This design was run with modified .lib files in place of the original ASAP7 PDK's. Gate delays, capacitances and power were changed (see the excerpt below), so these are not the results of the original ASAP7. The PDK's .lef, .gds and wire RC files are unchanged.

--- src/rtl/uart_rx_if.sv ---
// Receive-side word handshake of the UART receiver.
// The master (the receiver) presents a word plus per-frame error flags and
// a sticky overrun flag. The slave (the consumer) answers with i_ready.
interface uart_rx_if #(
  parameter int G_WORD_WIDTH = 8
);
  logic [G_WORD_WIDTH-1:0] o_data;
  logic                    o_valid;
  logic                    i_ready;
  logic                    o_parity_err;
  logic                    o_frame_err;
  logic                    o_overrun;

  modport master (
    output o_data, o_valid, o_parity_err, o_frame_err, o_overrun,
    input  i_ready
  );

  modport slave (
    input  o_data, o_valid, o_parity_err, o_frame_err, o_overrun,
    output i_ready
  );
endinterface

--- src/rtl/uart_rx.sv ---
// UART receiver: start, G_WORD_WIDTH data bits (LSB first), parity, stop.
// The line is oversampled G_OVERSAMPLE times per bit using a free-running tick.
// Optional build macro UART_RX_MAJORITY_EN selects the bit value as the 2-of-3
// majority of the samples at ticks mid-1, mid and mid+1. Without the macro, the
// single sample at tick mid is used. Each bit is decided on tick mid+1 in both
// builds, so frame timing does not depend on the macro.
module uart_rx #(
  parameter int   G_SYS_CLK     = 40000000,
  parameter int   G_BAUD        = 256000,
  parameter int   G_OVERSAMPLE  = 16,
  parameter int   G_WORD_WIDTH  = 8,
  parameter logic G_PARITY_TYPE = 1'b1
) (
  input  logic         i_clk,
  input  logic         i_rst,
  input  logic         i_rx,
  output logic         o_busy,
  uart_rx_if.master    m_bus
);
  localparam int DIV   = G_SYS_CLK / (G_BAUD * G_OVERSAMPLE);
  localparam int MID   = G_OVERSAMPLE / 2;
  localparam int DIV_W = (DIV > 1) ? $clog2(DIV) : 1;
  localparam int TCK_W = $clog2(G_OVERSAMPLE);
  localparam int BIT_W = $clog2(G_WORD_WIDTH + 1);

  generate
    if (DIV < 1) begin : g_div_check
      $error("uart_rx: G_SYS_CLK/(G_BAUD*G_OVERSAMPLE) must be at least 1");
    end
    if ((G_OVERSAMPLE < 4) || ((G_OVERSAMPLE % 2) != 0)) begin : g_os_check
      $error("uart_rx: G_OVERSAMPLE must be even and at least 4");
    end
  endgenerate

  typedef enum logic [2:0] {S_IDLE, S_START, S_DATA, S_PARITY, S_STOP, S_BREAK} t_state;

  logic                    r_rx_meta, r_rx_sync;
  logic [DIV_W-1:0]        r_div_cnt;
  logic                    r_tick;
  t_state                  r_state, w_state_next;
  logic [TCK_W-1:0]        r_tick_cnt, w_tick_cnt_next;
  logic [BIT_W-1:0]        r_bit_cnt, w_bit_cnt_next;
  logic [G_WORD_WIDTH-1:0] r_shift, w_shift_next;
  logic                    r_par, w_par_next;
  logic                    r_perr_pend, w_perr_pend_next;
  logic                    w_done;
  logic                    w_line;
  logic                    w_bit;

  assign w_line = r_rx_sync;
  assign o_busy = (r_state != S_IDLE);

  // Two-flop synchronizer; resets to the idle line level so no false start.
  always_ff @(posedge i_clk) begin
    if (i_rst) begin
      r_rx_meta <= 1'b1;
      r_rx_sync <= 1'b1;
    end else begin
      r_rx_meta <= i_rx;
      r_rx_sync <= r_rx_meta;
    end
  end

  // Free-running oversample tick, one clock wide every DIV clocks.
  always_ff @(posedge i_clk) begin
    if (i_rst) begin
      r_div_cnt <= '0;
      r_tick    <= 1'b0;
    end else if (r_div_cnt == DIV_W'(DIV - 1)) begin
      r_div_cnt <= '0;
      r_tick    <= 1'b1;
    end else begin
      r_div_cnt <= r_div_cnt + DIV_W'(1);
      r_tick    <= 1'b0;
    end
  end

`ifdef UART_RX_MAJORITY_EN
  logic [1:0] r_samp;

  // Keep the samples from the two previous ticks (mid-1 and mid at decision time).
  always_ff @(posedge i_clk) begin
    if (r_tick) r_samp <= {r_samp[0], w_line};
  end

  assign w_bit = (r_samp[1] & r_samp[0]) | (r_samp[1] & w_line) | (r_samp[0] & w_line);
`else
  logic r_samp;

  // Keep the sample from the previous tick (mid at decision time).
  always_ff @(posedge i_clk) begin
    if (r_tick) r_samp <= w_line;
  end

  assign w_bit = r_samp;
`endif

  // FSM state, counters and frame accumulators.
  always_ff @(posedge i_clk) begin
    if (i_rst) begin
      r_state    <= S_IDLE;
      r_tick_cnt <= '0;
      r_bit_cnt  <= '0;
    end else begin
      r_state    <= w_state_next;
      r_tick_cnt <= w_tick_cnt_next;
      r_bit_cnt  <= w_bit_cnt_next;
    end
    r_shift     <= w_shift_next;
    r_par       <= w_par_next;
    r_perr_pend <= w_perr_pend_next;
  end

  // Next-state logic; everything advances only on ticks, bits decided at mid+1.
  always_comb begin
    w_state_next     = r_state;
    w_tick_cnt_next  = r_tick_cnt;
    w_bit_cnt_next   = r_bit_cnt;
    w_shift_next     = r_shift;
    w_par_next       = r_par;
    w_perr_pend_next = r_perr_pend;
    w_done           = 1'b0;
    if (r_tick) begin
      case (r_state)
        S_IDLE: begin
          if (!w_line) begin
            w_state_next    = S_START;
            w_tick_cnt_next = '0;
          end
        end
        S_START: begin
          if (r_tick_cnt == TCK_W'(MID)) begin
            w_tick_cnt_next = '0;
            w_bit_cnt_next  = '0;
            w_par_next      = 1'b0;
            w_state_next    = w_bit ? S_IDLE : S_DATA;
          end else begin
            w_tick_cnt_next = r_tick_cnt + TCK_W'(1);
          end
        end
        S_DATA: begin
          if (r_tick_cnt == TCK_W'(G_OVERSAMPLE - 1)) begin
            w_tick_cnt_next = '0;
            w_shift_next    = {w_bit, r_shift[G_WORD_WIDTH-1:1]};
            w_par_next      = r_par ^ w_bit;
            if (r_bit_cnt == BIT_W'(G_WORD_WIDTH - 1)) begin
              w_state_next = S_PARITY;
            end else begin
              w_bit_cnt_next = r_bit_cnt + BIT_W'(1);
            end
          end else begin
            w_tick_cnt_next = r_tick_cnt + TCK_W'(1);
          end
        end
        S_PARITY: begin
          if (r_tick_cnt == TCK_W'(G_OVERSAMPLE - 1)) begin
            w_tick_cnt_next  = '0;
            w_perr_pend_next = ((r_par ^ w_bit) != G_PARITY_TYPE);
            w_state_next     = S_STOP;
          end else begin
            w_tick_cnt_next = r_tick_cnt + TCK_W'(1);
          end
        end
        S_STOP: begin
          if (r_tick_cnt == TCK_W'(G_OVERSAMPLE - 1)) begin
            w_tick_cnt_next = '0;
            w_done          = 1'b1;
            w_state_next    = w_bit ? S_IDLE : S_BREAK;
          end else begin
            w_tick_cnt_next = r_tick_cnt + TCK_W'(1);
          end
        end
        S_BREAK: begin
          if (w_line) w_state_next = S_IDLE;
        end
        default: w_state_next = S_IDLE;
      endcase
    end
  end

  // Output word register with valid/ready handshake and sticky overrun.
  always_ff @(posedge i_clk) begin
    if (i_rst) begin
      m_bus.o_data       <= '0;
      m_bus.o_valid      <= 1'b0;
      m_bus.o_parity_err <= 1'b0;
      m_bus.o_frame_err  <= 1'b0;
      m_bus.o_overrun    <= 1'b0;
    end else if (w_done && (!m_bus.o_valid || m_bus.i_ready)) begin
      m_bus.o_data       <= r_shift;
      m_bus.o_valid      <= 1'b1;
      m_bus.o_parity_err <= r_perr_pend;
      m_bus.o_frame_err  <= ~w_bit;
      m_bus.o_overrun    <= 1'b0;
    end else if (w_done) begin
      m_bus.o_overrun    <= 1'b1;
    end else if (m_bus.o_valid && m_bus.i_ready) begin
      m_bus.o_valid      <= 1'b0;
      m_bus.o_overrun    <= 1'b0;
    end
  end
endmodule
--- src/flat_wrapper.sv ---
// flat-port wrapper written by rule: the top's interface ports become plain ports
module uart_rx_flat 
#(
  parameter int   G_SYS_CLK     = 40000000,
  parameter int   G_BAUD        = 256000,
  parameter int   G_OVERSAMPLE  = 16,
  parameter int   G_WORD_WIDTH  = 8,
  parameter logic G_PARITY_TYPE = 1'b1
)
  (i_clk, i_rst, i_rx, o_busy, m_bus_o_data, m_bus_o_valid, m_bus_o_parity_err, m_bus_o_frame_err, m_bus_o_overrun, m_bus_i_ready);
  uart_rx_if #(.G_WORD_WIDTH(G_WORD_WIDTH)) m_bus_i ();
  input  logic i_clk;
  input  logic i_rst;
  input  logic i_rx;
  output logic o_busy;
  output wire logic [$bits(m_bus_i.o_data)-1:0] m_bus_o_data;
  output wire logic [$bits(m_bus_i.o_valid)-1:0] m_bus_o_valid;
  output wire logic [$bits(m_bus_i.o_parity_err)-1:0] m_bus_o_parity_err;
  output wire logic [$bits(m_bus_i.o_frame_err)-1:0] m_bus_o_frame_err;
  output wire logic [$bits(m_bus_i.o_overrun)-1:0] m_bus_o_overrun;
  input wire logic [$bits(m_bus_i.i_ready)-1:0] m_bus_i_ready;
  assign m_bus_o_data = m_bus_i.o_data;
  assign m_bus_o_valid = m_bus_i.o_valid;
  assign m_bus_o_parity_err = m_bus_i.o_parity_err;
  assign m_bus_o_frame_err = m_bus_i.o_frame_err;
  assign m_bus_o_overrun = m_bus_i.o_overrun;
  assign m_bus_i.i_ready = m_bus_i_ready;
  uart_rx #(.G_SYS_CLK(G_SYS_CLK), .G_BAUD(G_BAUD), .G_OVERSAMPLE(G_OVERSAMPLE), .G_WORD_WIDTH(G_WORD_WIDTH), .G_PARITY_TYPE(G_PARITY_TYPE)) u_core (.i_clk(i_clk), .i_rst(i_rst), .i_rx(i_rx), .o_busy(o_busy), .m_bus(m_bus_i));
endmodule
--- config.mk ---
export PLATFORM = asap7
export DESIGN_NAME = uart_rx_flat
export DESIGN_NICKNAME = d
export VERILOG_FILES = /design/src/rtl/uart_rx_if.sv /design/src/rtl/uart_rx.sv /design/src/flat_wrapper.sv
export SDC_FILE = /design/constraint.sdc
export NUM_CORES = 1
export LEC_CHECK = 0
export BUFFER_PORTS_ARGS = -buffer_cell BUFx4_ASAP7_75t_R
export CORE_MARGIN = 2.5
export CORE_UTILIZATION = 35
export CORNER = TC
export DETAILED_ROUTE_END_ITERATION = 8
export REMOVE_ABC_BUFFERS = 1
export SLEW_MARGIN = 30
export SYNTH_ARGS = -nofsm -noshare
export SYNTH_HDL_FRONTEND = slang
export SYNTH_SLANG_ARGS = --single-unit
export TC_NLDM_LIB_FILES = /design/modified/asap7sc7p5t_AO_RVT_TT_nldm_211120.lib /design/modified/asap7sc7p5t_INVBUF_RVT_TT_nldm_220122.lib /design/modified/asap7sc7p5t_OA_RVT_TT_nldm_211120.lib /design/modified/asap7sc7p5t_SIMPLE_RVT_TT_nldm_211120.lib /design/modified/asap7sc7p5t_SEQ_RVT_TT_nldm_220123.lib
--- constraint.sdc ---
# times in ps, capacitances in fF
create_clock -name i_clk -period 1360 [get_ports i_clk]
set_input_delay 272 -clock i_clk [delete_from_list [all_inputs] [get_ports i_clk]]
set_output_delay 272 -clock i_clk [all_outputs]
set_load 10 [all_outputs]
--- asap7_excerpts/config.mk ---
# Excerpt of asap7/config.mk
# The design's config.mk overrides what is set with ?=.
export DONT_USE_CELLS          = *x1p*_ASAP7* *xp*_ASAP7*
export DONT_USE_CELLS          += SDF* ICG*
export IO_PLACER_H             ?= M4
export IO_PLACER_V             ?= M5
export MIN_ROUTING_LAYER       ?= M2
export MIN_CLK_ROUTING_LAYER   ?= M4
export MAX_ROUTING_LAYER       ?= M7
--- asap7_excerpts/tech.lef ---
# Excerpt of asap7/lef/asap7_tech_1x_201209.lef
LAYER M2
  TYPE ROUTING ;
  DIRECTION HORIZONTAL ;
  WIDTH 0.018 ;
  PITCH 0.045 0.036 ;
END M2
LAYER M3
  TYPE ROUTING ;
  DIRECTION VERTICAL ;
  PITCH 0.036 ;
  WIDTH 0.018 ;
END M3
LAYER M4
  TYPE ROUTING ;
  DIRECTION HORIZONTAL ;
  PITCH 0.048 ;
  WIDTH 0.024 ;
END M4
LAYER M5
  TYPE ROUTING ;
  DIRECTION VERTICAL ;
  PITCH 0.048 ;
  WIDTH 0.024 ;
END M5
LAYER M6
  TYPE ROUTING ;
  DIRECTION HORIZONTAL ;
  PITCH 0.064 ;
  WIDTH 0.032 ;
END M6
LAYER M7
  TYPE ROUTING ;
  DIRECTION VERTICAL ;
  PITCH 0.064 ;
  WIDTH 0.032 ;
  TYPE ROUTING ;
  DIRECTION VERTICAL ;
END M7
# Excerpt of asap7/lef/asap7sc7p5t_28_R_1x_220121a.lef
SITE asap7sc7p5t
  CLASS CORE ;
  SIZE 0.054 BY 0.270 ;
END asap7sc7p5t
--- asap7_excerpts/setRC.tcl ---
# Excerpt of asap7/setRC.tcl
# kohm/um and fF/um, for estimates until the routed wires are extracted.
set_layer_rc -layer M2 -resistance 4.62311E-02 -capacitance 1.84542E-01
set_layer_rc -layer M3 -resistance 3.63251E-02 -capacitance 1.53955E-01
set_layer_rc -layer M4 -resistance 2.03083E-02 -capacitance 1.89434E-01
set_layer_rc -layer M5 -resistance 1.93005E-02 -capacitance 1.71593E-01
set_layer_rc -layer M6 -resistance 1.18619E-02 -capacitance 1.76146E-01
set_layer_rc -layer M7 -resistance 1.25311E-02 -capacitance 1.47030E-01
set_wire_rc -signal -resistance 3.23151E-02 -capacitance 1.73323E-01
set_wire_rc -clock -resistance 5.13971E-02 -capacitance 1.44549E-01
--- asap7_excerpts/modified/cells.lib ---
/* modified .lib (not the original values) */
/* Excerpt of the modified library that the flow read. Cells: for some kinds of gate, the type with
   the most instances after synthesis (run 1). It also covers part of the worst setup path after
   synthesis (run 1). Some of that path's arcs have their delay table, with only the index points
   near the path's slews and loads. Where several tables fit an arc's edges, the slowest sets its
   delay; tables that set no delay on this path are left out. Further tables are examples, with
   their first few index points only. Units and nominal conditions, the same in each file, are given
   once. Everything else is left out. */
/* /design/modified/asap7sc7p5t_AO_RVT_TT_nldm_211120.lib (modified) */
library (asap7sc7p5t_AO_RVT_TT_nldm_211120) {
  delay_model : table_lookup;
  capacitive_load_unit (1,ff);
  leakage_power_unit : "1pW";
  time_unit : "1ps";
  voltage_unit : "1V";
  input_threshold_pct_fall : 50;
  input_threshold_pct_rise : 50;
  nom_voltage : 0.7;
  output_threshold_pct_fall : 50;
  output_threshold_pct_rise : 50;
  slew_lower_threshold_pct_fall : 10;
  slew_lower_threshold_pct_rise : 10;
  slew_upper_threshold_pct_fall : 90;
  slew_upper_threshold_pct_rise : 90;
  lu_table_template (delay_template_7x7_x1) {
    variable_1 : input_net_transition;
    variable_2 : total_output_net_capacitance;
  }
  cell (AOI21x1_ASAP7_75t_R) {
    area : 0.11664;
    leakage_power () {
      value : 121.881;
    }
    pin (Y) {
      direction : output;
      function : "(!A1 * !B) + (!A2 * !B)";
      timing () {
        related_pin : "A1";
        timing_sense : negative_unate;
        timing_type : combinational;
        cell_rise (delay_template_7x7_x1) {
          index_1 ("5, 10");
          index_2 ("0.36, 0.72, 1.44");
          values ( \
            "14.2275, 16.8882, 22.0008", \
            "16.3992, 19.0347, 24.1778" \
          );
        }
      }
    }
    pin (A1) {
      direction : input;
      capacitance : 0.979018;
    }
    pin (A2) {
      direction : input;
      capacitance : 0.847694;
    }
    pin (B) {
      direction : input;
      capacitance : 0.998246;
    }
  }
}
/* /design/modified/asap7sc7p5t_INVBUF_RVT_TT_nldm_220122.lib (modified) */
library (asap7sc7p5t_INVBUF_RVT_TT_nldm_211120) {
  lu_table_template (delay_template_7x7_x1) {
    variable_1 : input_net_transition;
    variable_2 : total_output_net_capacitance;
  }
  cell (BUFx2_ASAP7_75t_R) {
    area : 0.0729;
    leakage_power () {
      value : 139.155;
    }
    pin (Y) {
      direction : output;
      function : "A";
      timing () {
        related_pin : "A";
        timing_sense : positive_unate;
        timing_type : combinational;
        cell_rise (delay_template_7x7_x1) {
          index_1 ("5, 10");
          index_2 ("5.76, 11.52, 23.04");
          values ( \
            "47.2439, 67.8499, 108.532", \
            "50.518, 71.0014, 111.638" \
          );
        }
        cell_fall (delay_template_7x7_x1) {
          index_1 ("10, 20, 40");
          index_2 ("1.44, 2.88, 5.76");
          values ( \
            "35.8747, 41.34, 50.7088", \
            "42.4251, 47.738, 56.9876", \
            "53.8829, 59.4904, 68.8961" \
          );
        }
      }
    }
    pin (A) {
      direction : input;
      capacitance : 0.523593;
    }
  }
  cell (INVx1_ASAP7_75t_R) {
    area : 0.04374;
    leakage_power () {
      value : 47.5777;
    }
    pin (Y) {
      direction : output;
      function : "!A";
      timing () {
        related_pin : "A";
        timing_sense : negative_unate;
        timing_type : combinational;
        cell_fall (delay_template_7x7_x1) {
          index_1 ("40, 80, 160");
          index_2 ("1.44, 2.88");
          values ( \
            "21.7436, 29.9915", \
            "28.9358, 40.4999", \
            "38.1115, 54.1259" \
          );
        }
      }
    }
    pin (A) {
      direction : input;
      capacitance : 0.483544;
    }
  }
}
/* /design/modified/asap7sc7p5t_OA_RVT_TT_nldm_211120.lib (modified) */
library (asap7sc7p5t_OA_RVT_TT_nldm_211120) {
  lu_table_template (delay_template_7x7_x1) {
    variable_1 : input_net_transition;
    variable_2 : total_output_net_capacitance;
  }
  power_lut_template (power_template_7x7_x1) {
    variable_1 : input_transition_time;
    variable_2 : total_output_net_capacitance;
  }
  cell (OA211x2_ASAP7_75t_R) {
    area : 0.11664;
    leakage_power () {
      value : 129.926;
    }
    pin (Y) {
      direction : output;
      function : "(A1 * B * C) + (A2 * B * C)";
      timing () {
        related_pin : "C";
        timing_sense : positive_unate;
        timing_type : combinational;
        when : "(A1 * A2 * B)";
        cell_fall (delay_template_7x7_x1) {
          index_1 ("10, 20, 40, 80");
          index_2 ("1.44, 2.88");
          values ( \
            "76.9093, 85.0255", \
            "83.787, 91.8944", \
            "99.0503, 107.146", \
            "127.542, 135.769" \
          );
        }
      }
      internal_power () {
        related_pin : "C";
        when : "(!A1 * A2 * B)";
        rise_power (power_template_7x7_x1) {
          index_1 ("5, 10, 20");
          index_2 ("1.44, 2.88");
          values ( \
            "0.180626, 0.18656", \
            "0.178735, 0.184801", \
            "0.177387, 0.182989" \
          );
        }
      }
    }
    pin (A1) {
      direction : input;
      capacitance : 0.380712;
    }
    pin (A2) {
      direction : input;
      capacitance : 0.403188;
    }
    pin (B) {
      direction : input;
      capacitance : 0.307173;
    }
    pin (C) {
      direction : input;
      capacitance : 0.315474;
    }
  }
}
/* /design/modified/asap7sc7p5t_SIMPLE_RVT_TT_nldm_211120.lib (modified) */
library (asap7sc7p5t_SIMPLE_RVT_TT_nldm_211120) {
  lu_table_template (delay_template_7x7_x1) {
    variable_1 : input_net_transition;
    variable_2 : total_output_net_capacitance;
  }
  power_lut_template (power_template_7x7_x1) {
    variable_1 : input_transition_time;
    variable_2 : total_output_net_capacitance;
  }
  cell (AND3x1_ASAP7_75t_R) {
    area : 0.08748;
    leakage_power () {
      value : 94.7144;
    }
    pin (Y) {
      direction : output;
      function : "(A * B * C)";
      timing () {
        related_pin : "A";
        timing_sense : positive_unate;
        timing_type : combinational;
        cell_rise (delay_template_7x7_x1) {
          index_1 ("5, 10");
          index_2 ("0.72, 1.44, 2.88");
          values ( \
            "44.0254, 51.6281, 64.6299", \
            "46.63, 54.3277, 67.1802" \
          );
        }
      }
    }
    pin (A) {
      direction : input;
      capacitance : 0.501292;
    }
    pin (B) {
      direction : input;
      capacitance : 0.470063;
    }
    pin (C) {
      direction : input;
      capacitance : 0.469446;
    }
  }
  cell (NAND2x1_ASAP7_75t_R) {
    area : 0.08748;
    leakage_power () {
      value : 80.2872;
    }
    pin (Y) {
      direction : output;
      function : "(!A) + (!B)";
      timing () {
        related_pin : "A";
        timing_sense : negative_unate;
        timing_type : combinational;
        cell_rise (delay_template_7x7_x1) {
          index_1 ("5, 10, 20");
          index_2 ("0.72, 1.44");
          values ( \
            "19.924, 25.6153", \
            "23.2176, 29.0957", \
            "30.2413, 36.0086" \
          );
        }
      }
      internal_power () {
        related_pin : "B";
        rise_power (power_template_7x7_x1) {
          index_1 ("5, 10");
          index_2 ("0.72, 1.44");
          values ( \
            "0.14736, 0.153222", \
            "0.141563, 0.146156" \
          );
        }
      }
    }
    pin (A) {
      direction : input;
      capacitance : 0.910968;
    }
    pin (B) {
      direction : input;
      capacitance : 0.911105;
    }
  }
  cell (NOR2x1_ASAP7_75t_R) {
    area : 0.08748;
    leakage_power () {
      value : 129.659;
    }
    pin (Y) {
      direction : output;
      function : "(!A * !B)";
      timing () {
        related_pin : "A";
        timing_sense : negative_unate;
        timing_type : combinational;
        cell_rise (delay_template_7x7_x1) {
          index_1 ("5, 10, 20");
          index_2 ("0.72, 1.44, 2.88");
          values ( \
            "13.2945, 17.3134, 25.2307", \
            "15.4483, 19.4989, 27.4574", \
            "18.8679, 23.3752, 31.3764" \
          );
        }
      }
    }
    pin (A) {
      direction : input;
      capacitance : 0.921251;
    }
    pin (B) {
      direction : input;
      capacitance : 0.935806;
    }
  }
  cell (OR3x1_ASAP7_75t_R) {
    area : 0.08748;
    leakage_power () {
      value : 158.058;
    }
    pin (Y) {
      direction : output;
      function : "(A) + (B) + (C)";
      timing () {
        related_pin : "A";
        timing_sense : positive_unate;
        timing_type : combinational;
        cell_rise (delay_template_7x7_x1) {
          index_1 ("5, 10, 20");
          index_2 ("0.72, 1.44");
          values ( \
            "24.2146, 29.7843", \
            "27.2643, 32.8235", \
            "32.4968, 38.0695" \
          );
        }
      }
    }
    pin (A) {
      direction : input;
      capacitance : 0.514613;
    }
    pin (B) {
      direction : input;
      capacitance : 0.481164;
    }
    pin (C) {
      direction : input;
      capacitance : 0.481413;
    }
  }
  cell (XOR2x2_ASAP7_75t_R) {
    area : 0.16038;
    leakage_power () {
      value : 327.834;
    }
    pin (Y) {
      direction : output;
      function : "(A * !B) + (!A * B)";
      timing () {
        related_pin : "A";
        timing_sense : positive_unate;
        timing_type : combinational;
        when : "!B";
        cell_rise (delay_template_7x7_x1) {
          index_1 ("5, 10, 20");
          index_2 ("1.44, 2.88, 5.76");
          values ( \
            "43.8989, 51.344, 64.1036", \
            "46.1978, 53.6378, 66.3972", \
            "50.4604, 57.8657, 70.5806" \
          );
        }
      }
    }
    pin (A) {
      direction : input;
      capacitance : 1.03134;
    }
    pin (B) {
      direction : input;
      capacitance : 1.08867;
    }
  }
}
/* /design/modified/asap7sc7p5t_SEQ_RVT_TT_nldm_220123.lib (modified) */
library (asap7sc7p5t_SEQ_RVT_TT_nldm_220123) {
  lu_table_template (delay_template_7x7) {
    variable_1 : input_net_transition;
    variable_2 : total_output_net_capacitance;
  }
  power_lut_template (passive_power_template_7x1) {
    variable_1 : input_transition_time;
  }
  cell (DFFHQNx1_ASAP7_75t_R) {
    area : 0.2916;
    leakage_power () {
      value : 195.276;
    }
    pin (QN) {
      direction : output;
      function : "IQN";
      timing () {
        related_pin : "CLK";
        timing_sense : non_unate;
        timing_type : rising_edge;
        cell_rise (delay_template_7x7) {
          index_1 ("5, 10");
          index_2 ("0.72, 1.44, 2.88");
          values ( \
            "58.1381, 64.1805, 74.0217", \
            "60.278, 66.3272, 76.1705" \
          );
        }
      }
    }
    pin (CLK) {
      direction : input;
      capacitance : 0.389284;
      internal_power () {
        when : "(!D * !QN)";
        fall_power (passive_power_template_7x1) {
          index_1 ("5, 10, 20");
          values ( \
            "0.413163, 0.410692, 0.406444" \
          );
        }
      }
    }
    pin (D) {
      direction : input;
      capacitance : 0.458234;
    }
    ff (IQN,IQNN) {
      clocked_on : "CLK";
      next_state : "!D";
    }
  }
}
The following results are with the modified .lib, not the original.
Word-level counts from Yosys, hierarchy flattened
Index checks and enable logic that the tools add are counted.
- bits in registers: 41
- input bits: 4
- $add $sub $neg: 3
- eq/ne operators: 18
- mux-type cells: 29
- bitwise logic cells: 3
- reduce and logical (&&, ||, !) cells: 20
- operator list (operator ; count):
    two-way mux 3 bit ; 8
    two-way mux 4 bit ; 6
    case mux 3 bit (6 select lines) ; 1
    adder 4 x 1 -> 4 bit (second input constant) ; 3
    equality test 4 bit (second input constant) ; 3
    inequality test 2 x 1 -> 1 bit (second input constant) ; 6
    case mux 4 bit (3 select lines) ; 1
    two-way mux 1 bit ; 10
    AND reduction 3 bit ; 3
    case mux 4 bit (2 select lines) ; 1
    AND reduction 8 bit ; 1
    equality test 3 x 2 -> 1 bit (second input constant) ; 2
    equality test 3 bit (second input constant) ; 2
    inequality test 2 bit (second input constant) ; 3
    nonzero test 2 bit ; 3
    nonzero test 3 bit ; 2
    AND reduction 5 bit ; 1
    equality test 4 x 3 -> 1 bit (second input constant) ; 1
    AND reduction 4 bit ; 1
    OR reduction 2 bit ; 2
    equality test 3 x 1 -> 1 bit (second input constant) ; 1
    zero test 3 bit ; 1
    OR reduction 3 bit ; 1
    logical AND 1 bit ; 2
    other kinds (7) ; 8

Longest topological paths before layout
Gate-level depths: netlist (run 1).
- word-level depth: 7
- mapped depth: 8
- mapped depth without buffers: 5

Worst setup path after synthesis (run 1)
No wires, ideal clock.
- path type: input port to flip-flop
- start: input i_rst
- end: register, netlist name u_core.m_bus.o_data[4]
- setup time: 8.3 ps
- arrival: 554.9 ps
- data required time: 1351.7 ps
- path slack: 796.8 ps
- stages on the path: 5
- cell sequence: BUFx2 INVx1 BUFx2 OA211x2 BUFx2
- RTL lines (what ; RTL line ; text):
    start, declared ; flat_wrapper.sv:13 ; input logic i_rst;
No word-level cell between the ends.

Worst setup path in the final report (run 1)
- start: register u_core.r_state[0]
- end: output o_busy
- cells in the longest elaborated chain, start to end: 1
- RTL lines (what ; RTL line ; text):
    start, declared ; uart_rx.sv:40 ; t_state r_state, w_state_next;
    start signal, assigned ; uart_rx.sv:105 ; r_state <= w_state_next;
    nonzero test 3 bit ; uart_rx.sv:51 ; assign o_busy = (r_state != S_IDLE);
    end, declared ; flat_wrapper.sv:15 ; output logic o_busy;
No other way between the ends.

Use of the excerpt's cells after synthesis (run 1)
- cells by type (cell type ; count ; total area (µm²)):
    DFFHQNx1 ; 41 ; 11.956
    INVx1 ; 36 ; 1.575
    NAND2x1 ; 19 ; 1.662
    BUFx2 ; 17 ; 1.239
    OA211x2 ; 16 ; 1.866
    AND3x1 ; 12 ; 1.050
    AOI21x1 ; 9 ; 1.050
    NOR2x1 ; 8 ; 0.700
    OR3x1 ; 6 ; 0.525
    XOR2x2 ; 3 ; 0.481
    other types (22) ; 72 ; 8.223
    total ; 239 ; 30.326

Cell delays on the worst setup path before layout (run 1)
No wires, ideal clock.
- path type: input port to flip-flop
- arrival at the input port: 272.0 ps
- arcs (cell type ; arc ; edges ; input slew (ps) ; load capacitance (fF) ; arc delay (ps) ; output arrival (ps)):
    BUFx2 ; A to Y ; rise to rise ; 0.0 ; 8.15 ; 52.6 ; 324.6
    INVx1 ; A to Y ; rise to fall ; 69.8 ; 2.43 ; 34.5 ; 359.1
    BUFx2 ; A to Y ; fall to fall ; 38.9 ; 4.42 ; 63.9 ; 422.9
    OA211x2 ; C to Y ; fall to fall ; 35.6 ; 0.52 ; 90.5 ; 513.5
    BUFx2 ; A to Y ; fall to fall ; 24.8 ; 0.46 ; 41.5 ; 554.9
- arrival: 554.9 ps
- data required time: 1351.7 ps
- path slack: 796.8 ps

The following results are with the modified .lib, not the original.
==> metrics, run 1 <==
post-route ant nets=0; RSZ-0062 raised after global routing=no; Initial Util=36.9%; Worst Hold Path Cells=1; die height=14.3 um; Final Net Count=240; first-pass GRT wire length=roughly 760 um; Final min period=~700 ps; worst min path class=flip-flop to flip-flop; vias per cell=5.97; Placer Congestion=0.537; vias after detailed routing=1,810; most common cell after layout, fill and taps aside=DFFHQNx1; share of cells above drive strength 1=30.4%; Pre-antenna DRT Iters=3; slew margin rel.=between 40% and 50%; Synth Area per Inst=0.127 um2; CTS root buf=BUFx2; Seq/Total Area, Yosys=39.4%; n_diodes=0; FP Rows=33; FF-to-FF setup slack=roughly 700 ps; die extent in x=14.3 um; Final Skew=7.83 ps; Worst VDD drop=0.467 mV; Lkg Pwr=30.0 nW; synthesized instance count=239; distinct cell type count after synthesis=32; worst reg2reg endpoint=u_core.r_bit_cnt[3]; Arr. time, crit path=410 ps; Max Freq=1.47 GHz; CP Launch Type=flip-flop; Critical Path Fanout Max=12; beginning of the worst hold path=u_core.r_rx_meta; Setup-failing EPs final=0; I/O pins=17; Worst Tran Pin Value=187 ps; max-cap violation count=0; vias in the first global route=1,646; Hold WS=63.7 ps; Ys Warns=1; CTS tree=built; GRT overflow=0; hold_buf cts=0; FILL cells=422; Worst setup EP type=primary output; pin count of the biggest net entering global routing=24; clk sinks=41; Final Hold Violating Endpoints=0; Crit Path Category=flip-flop to primary output; area delta synth->final=6.06%; R2R depth=4; Crit path required time=roughly 1100 ps; area of the mapped netlist=approximately 30 um2; Die ar.=roughly 200 um2; Clock Path Buffers=2; Setup Buffers After CTS=0; core area=82.3 um2; Slew Viols, Final=0; total CTS buffers=5; GRT Total Usage=under 10%; Post-DP HPWL=326 um; Routed wire per std cell=1.47 um; 1st-iter DRT viols=48; Residual DRC=0; Clk Latency, worst-skew pair=100 ps; WL final=445 um; pwr/cell area=1430 nW/um2; Worst-path clk slew=63 ps; sum of negative setup slack=0 ps; Util after Layout=39.1%; ys flop type=DFFHQNx1; most frequent cells in the layout=DFFHQNx1, INVx1, NAND2x1; post-CTS sizing=0; Worst Hold End=u_core.r_rx_sync; CTS H-tree lvls=2; crit share post-route=50.2%; port bufs=16; fraction of synthesis flops using an asynchronous set or reset pin=0%; number of synthesized register bits=41; worst r2r src=u_core.r_state[0]; status=complete, no violations
routing by layer:
| layer | GRT usage, % | up-vias | routed length [um] |
|---|---|---|---|
| M4 | 0.626 | 12 | 14 |
| M2 | 6.44 | 965 | 208 |
| M3 | 5.00 | 50 | 208 |
| M6 | 0 | 0 | 0 |
| M5 | 1.04 | 0 | 13 |
| M7 | 0 | - | 0 |
| M1 | - | 783 | - |
registers in the layout, summed over array words and instances, names as in the netlist, 3 cells and up:
register             cells
u_core.m_bus.o_data      8
u_core.r_div_cnt         4
u_core.r_bit_cnt         4
u_core.r_shift           8
u_core.r_state           3
u_core.r_tick_cnt        4
final cells by class:
class	instances	area [um2]	share of cell area (%)
repair buffers	18	1.81	5.62
well taps	66	1.92	5.98
multi-input cells	133	14.1	43.9
clock buffers	6	0.510	1.59
inverters	37	1.65	5.12
flip-flops and latches	41	12.0	37.2
clock inverters	2	0.204	0.635
critical path, stage by stage, from the launching register on:
cell	delay (ps)
DFFHQNx1	124
AND3x1	98
INVx1	17
BUFx4	69
worst max path at each step:
stage	start	to	slack, ps	depth (start not counted)
6_report	u_core.r_state[0]	o_busy	678	3
3_5_place_dp	u_core.r_state[0]	u_core.r_bit_cnt[3]	718	4
5_1_grt	u_core.r_state[0]	o_busy	658	3
2_1_floorplan	u_core.r_state[0]	u_core.r_bit_cnt[3]	781	4
4_1_cts	u_core.r_state[0]	o_busy	676	3
3_3_place_gp	u_core.r_state[0]	u_core.r_bit_cnt[3]	722	4
report_power, final:
group / leakage (nW) / switching [mW] / internal, mW
clock network: 0.795 / 0.0111 / 0.00706
registers: 7.59 / 0.000541 / 0.0257
logic: 21.6 / 0.000771 / 0.000767
total: 30.0 / 0.0124 / 0.0335
cells in the mapped netlist, drive strengths merged (6+ instances only):
| master | number | area [um2] |
|---|---|---|
| AND3 | 13 | 1.15 |
| OA211 | 16 | 1.87 |
| OR4 | 6 | 0.656 |
| NAND2 | 19 | 1.66 |
| OR3 | 6 | 0.525 |
| OA21 | 7 | 0.714 |
| AND4 | 8 | 0.860 |
| NOR2 | 8 | 0.700 |
| AO21 | 8 | 0.700 |
| DFFHQN | 41 | 12.0 |
| BUF | 28 | 2.61 |
| AOI21 | 9 | 1.05 |
| INV | 37 | 1.65 |
| AND2 | 6 | 0.525 |
stage by stage:
stage | instance area [um2] | std cells | setup slack (ps) | power (mW)
floorplan | 27.7 | 211 | 781 | 0.0283
global placement | 31.3 | 293 | 722 | 0.0290
detailed placement | 31.4 | 295 | 718 | 0.0290
CTS | 32.2 | 303 | 676 | 0.0464
global route | 32.2 | 303 | 658 | 0.0474
finish | 32.2 | 303 | 678 | 0.0460
cell families after synthesis:
kind of cell              share of synthesized area (%)
DFF                                                39.4
AOI/OAI and AO/OA                                  21.0
xor gates and xnor gates                           2.12
and+or+nand+nor                                    23.4
buffers and inverters                              14.0
Power figures use the tool's default switching activity.
==> run 2, diff against run 1 <==
==> constraint.sdc (replaced) <==
# times in ps, capacitances in fF
create_clock -name i_clk -period 701 [get_ports i_clk]
set_input_delay 140.2 -clock i_clk [delete_from_list [all_inputs] [get_ports i_clk]]
set_output_delay 140.2 -clock i_clk [all_outputs]
set_load 10 [all_outputs]
The following results are with the modified .lib, not the original.
==> run 2 against run 1 <==
Compared with the run above:
- cell count grew 0.33%
- sequential power grew 94%
- die area is the same
- via count grew 1.5%
- cell area grew 0.86%
==> metrics, run 2 (same netlist as run 1, synthesis figures left out) <==
Arr. time, crit path=682 ps (+272 ps); final worst slack=98.3 ps (-579 ps); worst reg2reg endpoint=u_core.m_bus.o_data[4]; GRT Total Usage=2.67% (-0.032 points); Slew Viols, Final=0 (unchanged); Worst VDD drop=0.762 mV (+63%); vias in the first global route=1,649 (+0.18%); n_diodes=0 (unchanged); CP Launch Type=flip-flop; crit share post-route=between 80% and 90%; clk sinks=41 (unchanged); share of cells above drive strength 1=30.7% (+0.29 points); sw frac=26.7% (-0.31 points); WL final=443 um (-0.45%); Final Skew=10.4 ps (+2.52 ps); vias after detailed routing=1,838 (+1.5%); Initial Util=36.9% (unchanged); sum of negative setup slack=0 ps (unchanged); Placer Congestion=0.539 (+0.39%); Clock Power Share=39.2% (-0.3 points); most common cell after layout, fill and taps aside=DFFHQNx1; core area=82.3 um2 (unchanged); Crit path required time=780 ps (-308 ps); Final Hold Violating Endpoints=0 (unchanged); RSZ-0062 raised after global routing=no; 1st-iter DRT viols=63 (+31%); first-pass GRT wire length=742 um (-2.1%); Final Net Count=241 (+0.42%); port bufs=16 (unchanged); CTS H-tree lvls=2 (unchanged); R2R depth=7 (+3); FF-to-FF setup slack=98 ps (-602 ps); slew margin rel.=45.7% (+4.3 points); CTS tree=built; Clock Path Buffers=2 (unchanged); max-cap violation count=0 (unchanged); biggest regs=u_core.m_bus.o_data x8, u_core.r_shift x8; dpl ws=119 ps (-599 ps); CP max-delay cell=OR4x2; Clk Latency, worst-skew pair=102 ps (about the same); Residual DRC=0 (unchanged); total CTS buffers=5 (unchanged); Psw=0.0237 mW (+91%); Crit Path Category=flip-flop to flip-flop; Post-DP HPWL=329 um (+0.80%); area delta synth->final=6.97%; Critical Path Fanout Max=8 (-4); sequential share of power=57.4% (+0.3 points); die extent in x=14.3 um (unchanged); GRT overflow=0 (unchanged); Worst-path clk slew=63 ps (about the same); CTS root buf=BUFx2; Max Freq=approximately 1.7 GHz; Routed wire per std cell=1.46 um (-0.78%); Int Pwr=0.0650 mW (+94%); Setup Buffers After CTS=0 (unchanged); beginning of the worst hold path=u_core.r_rx_meta; I/O pins=17 (unchanged); status=complete, no violations; worst r2r src=u_core.r_tick_cnt[2]; pin count of the biggest net entering global routing=24 (unchanged); Worst Tran Pin Value=174 ps (-13.6 ps); Die ar.=205 um2 (unchanged); vias per cell=6.05 (+1.2%); Worst setup EP type=flip-flop; post-route ant nets=0 (unchanged); Final min period=603 ps; most frequent cells in the layout=DFFHQNx1, INVx1, NAND2x1; die height=14.3 um (unchanged); Crit path largest cell delay=112 ps (-11 ps); worst path cell trace=OR4x2 > OR4x1 > AO21x1 > BUFx3 > BUFx3 > NAND2x1 > OA211x2; worst min path class=flip-flop to flip-flop; Setup-failing EPs final=0 (unchanged); post-CTS sizing=0 (unchanged); pwr/cell area=2730 nW/um2 (+91%); Pre-antenna DRT Iters=4 (+1); crit-path most repeated cell=BUFx3; FP Rows=33 (unchanged); Worst Hold Path Cells=1 (unchanged); Lkg Pwr=30.2 nW (+0.57%); power share of the combinational group=3.4% (about the same); hold_buf cts=0 (unchanged); Worst Hold End=u_core.r_rx_sync
-- run 2: cell count changes in the layout (fill, tap and decap cells not counted) --
cell          previous run  this run
INVx4                    1         0
BUFx3                    2         3
CKINVDCx5p33             0         1
INVx6                    1         0
INVx3                    1         2
-- run 2: layer usage --
metal,vias to the layer above,track usage (%),wire (um)
M2,973,6.32,203
M7,-,0,0
M6,0,0,0
M5,0,1.24,16
M4,17,0.645,18
M3,63,4.82,204
M1,785,-,-
-- run 2: critical path, delay by kind of cell (launching register included) --
kind	cells	cell delay, ps
buffers and inverters	2	124
DFF	1	89
and+or+nand+nor	3	234
AOI/OAI and AO/OA	2	133
-- run 2: worst max-delay path by stage --
stage / startpoint / to / slack [ps] / cells after the start
after detailed placement: u_core.r_tick_cnt[2] / u_core.m_bus.o_data[3] / 119 / 7
final: u_core.r_tick_cnt[2] / u_core.m_bus.o_data[4] / 98 / 7
after global routing: u_core.r_tick_cnt[2] / u_core.m_bus.o_data[4] / 82 / 7
after CTS: u_core.r_tick_cnt[2] / u_core.m_bus.o_data[3] / 101 / 7
after global placement: u_core.r_tick_cnt[2] / u_core.m_bus.o_frame_err / 122 / 5
after floorplan: u_core.r_state[0] / u_core.r_bit_cnt[3] / 122 / 4
-- run 2: through the flow --
stage,power (mW),cells,instance area [um2],util [%],hold WS [ps]
floorplan,0.0549,211,27.7,-,64.9
global placement,0.0561,294,31.4,38.1,65.9
detailed placement,0.0562,296,31.5,38.3,65.9
CTS,0.0895,304,32.4,39.4,63.9
global route,0.0916,304,32.4,39.4,67.0
finish,0.0887,304,32.4,39.4,63.8
-- run 2: layout make-up --
| type | instances | area [um2] |
|---|---|---|
| clock inverter | 2 | 0.394 |
| sequential | 41 | 12.0 |
| tap | 66 | 1.92 |
| multi-input combinational | 133 | 14.1 |
| fill | 417 | 49.8 |
| inverter | 37 | 1.65 |
| timing repair buffer | 19 | 1.90 |
| clock buffer | 6 | 0.510 |
-- run 2: power groups by stage --
stage,clock (mW),combinational (mW),sequential (mW)
2_1_floorplan,0,0.00187,0.0530
3_5_place_dp,0,0.00304,0.0531
3_3_place_gp,0,0.00303,0.0531
6_report,0.0347,0.00301,0.0509
4_1_cts,0.0355,0.00305,0.0509
5_1_grt,0.0373,0.00321,0.0511
==> run 3, diff against run 2 <==
--- a/config.mk
+++ b/config.mk
@@ -9,6 +9,7 @@
 export CORE_MARGIN = 2.5
 export CORE_UTILIZATION = 35
 export CORNER = TC
+export CTS_BUF_LIST = BUFx16f_ASAP7_75t_R
 export DETAILED_ROUTE_END_ITERATION = 8
 export REMOVE_ABC_BUFFERS = 1
 export SLEW_MARGIN = 30
The following results are with the modified .lib, not the original.
==> run 3 against run 2 <==
Compared with the run above:
- first-iteration DRC count rose by 13%
- clock skew down 6.3 ps
- power increased by 54%
- wire length increased by 1.4%
- sequential cell count unchanged
- die area stayed put
- via count down 0.71%
- clock power grew 140%
- highest routed layer unchanged
- count of clock-buffer cells in the layout down 1
- cell count stayed put
- maximum frequency is 2.4% higher
- critical path type unchanged
==> metrics, run 3 (same netlist as run 1, synthesis figures left out) <==
Final min period=589 ps (-14.0 ps); Critical Path Fanout Max=8 (unchanged); Pre-antenna DRT Iters=4 (unchanged); max-cap violation count=0 (unchanged); Worst VDD drop=1.75 mV (+130%); Crit Path Category=flip-flop to flip-flop; hold_buf cts=0 (unchanged); share of cells above drive strength 1=30.7% (unchanged); 1st-iter DRT viols=71 (+13%); Die ar.=205 um2 (unchanged); RSZ-0062 raised after global routing=no; die extent in x=14.3 um (unchanged); crit share post-route=84.0% (-2.0 points); area delta synth->final=10.8%; most frequent cells in the layout=DFFHQNx1, INVx1, NAND2x1; Max Freq=1.70 GHz (+2.4%); CP max-delay cell=OR4x2; pin count of the biggest net entering global routing=24 (unchanged); port bufs=16 (unchanged); Placer Congestion=0.539 (unchanged); vias in the first global route=1,663 (+0.85%); Setup-failing EPs final=0 (unchanged); n_diodes=0 (unchanged); Final Hold Violating Endpoints=0 (unchanged); first-pass GRT wire length=750 um (+1.1%); Worst-path clk slew=19 ps (-45 ps); Setup Buffers After CTS=0 (unchanged); vias after detailed routing=1,825 (-0.71%); most common cell after layout, fill and taps aside=DFFHQNx1; worst reg2reg endpoint=u_core.m_bus.o_data[4]; total CTS buffers=5 (unchanged); Arr. time, crit path=645 ps (-37 ps); crit-path most repeated cell=BUFx3; status=complete, no violations; die height=14.3 um (unchanged); core area=82.3 um2 (unchanged); Crit. Startpoint=u_core.r_tick_cnt[2]; Worst setup EP type=flip-flop; sum of negative setup slack=0 ps (unchanged); R2R depth=7 (unchanged); Clk Latency, worst-skew pair=75 ps (-27 ps); Crit path largest cell delay=113 ps (about the same); Slew Viols, Final=0 (unchanged); GRT Total Usage=2.73% (+0.065 points); clk sinks=41 (unchanged); worst path cell trace=OR4x2 > OR4x1 > AO21x1 > BUFx3 > BUFx3 > NAND2x1 > OA211x2; biggest regs=u_core.m_bus.o_data x8, u_core.r_shift x8; Worst Tran Pin Value=173 ps (-0.757 ps); Final Net Count=241 (unchanged); post-route ant nets=0 (unchanged); Clock Path Buffers=2 (unchanged); Crit path required time=758 ps (-23 ps); CTS H-tree lvls=2 (unchanged); slew margin rel.=46.0% (+0.24 points); worst r2r src=u_core.r_tick_cnt[2]; Routed wire per std cell=1.48 um (+1.4%); CP Depth=7 (unchanged); worst min path class=flip-flop to flip-flop; vias per cell=6.00 (-0.71%); Residual DRC=0 (unchanged); CP top delay family=simple AND/OR/NAND/NOR gates; CP Launch Type=flip-flop; Post-DP HPWL=329 um (unchanged); Buf/Inv on CP=2 (unchanged); Final Skew=4.06 ps (-6.29 ps); FP Rows=33 (unchanged); Hold WS=66.0 ps (+2.14 ps); GRT overflow=0 (unchanged); I/O pins=17 (unchanged); WL final=449 um (+1.4%); Critical Path Sink=u_core.m_bus.o_data[4]; FF-to-FF setup slack=112 ps (+14 ps); CTS tree=built; CTS root buf=BUFx16f; Initial Util=36.9% (unchanged); post-CTS sizing=0 (unchanged); pwr/cell area=4050 nW/um2 (+48%); Lkg Pwr=32.3 nW (+7.0%)
run 3: changes by cell type in the layout (fill, tap and decap cells not counted), sizes merged:
cell  delta
BUF      -1
INV      +1
run 3: area by class of cell:
type	count	area, um2
Tap cell	66	1.92
Multi-Input combinational cell	133	14.1
Inverter	37	1.65
Timing Repair Buffer	19	1.90
Clock buffer	5	1.60
Clock inverter	3	0.467
Fill cell	410	48.7
Sequential cell	41	12.0
run 3: how the worst min path moves through the flow:
stage	start	to	slack, ps	cells past startpoint
3_3_place_gp	u_core.r_rx_meta	u_core.r_rx_sync	66	1
5_1_grt	u_core.r_rx_meta	u_core.r_rx_sync	70	1
3_5_place_dp	u_core.r_rx_meta	u_core.r_rx_sync	66	1
6_report	u_core.r_rx_meta	u_core.r_rx_sync	66	1
4_1_cts	u_core.r_rx_meta	u_core.r_rx_sync	66	1
2_1_floorplan	u_core.r_rx_meta	u_core.r_rx_sync	65	1
run 3: routing by layer:
layer	up-vias	routed length (um)	track usage [%]
M7	-	0	0
M6	0	0	0
M5	0	18	1.41
M4	13	17	0.701
M3	57	205	4.82
M2	970	207	6.45
M1	785	-	-
run 3: stage by stage:
step | power (mW) | setup WS, ps | cells | cell area, um2 | util, %
after detailed placement | 0.0562 | 119 | 296 | 31.5 | 38.3
after floorplan | 0.0549 | 122 | 211 | 27.7 | -
after global routing | 0.139 | 96.2 | 304 | 33.6 | 40.8
after global placement | 0.0561 | 122 | 294 | 31.4 | 38.1
final | 0.136 | 112 | 304 | 33.6 | 40.8
after CTS | 0.137 | 113 | 304 | 33.6 | 40.8
run 3: worst register-to-register path: stages (launching register included):
cell and delay, ps:
DFFHQNx1 76, OR4x2 113, OR4x1 94, AO21x1 71, BUFx3 66, BUFx3 59
NAND2x1 29, OA211x2 63
run 3: power breakdown:
part / total [mW] / internal, mW / switching [mW]
sequential: 0.0512 / 0.0502 / 0.00104
clock: 0.0819 / 0.0554 / 0.0265
combinational: 0.00300 / 0.00149 / 0.00149
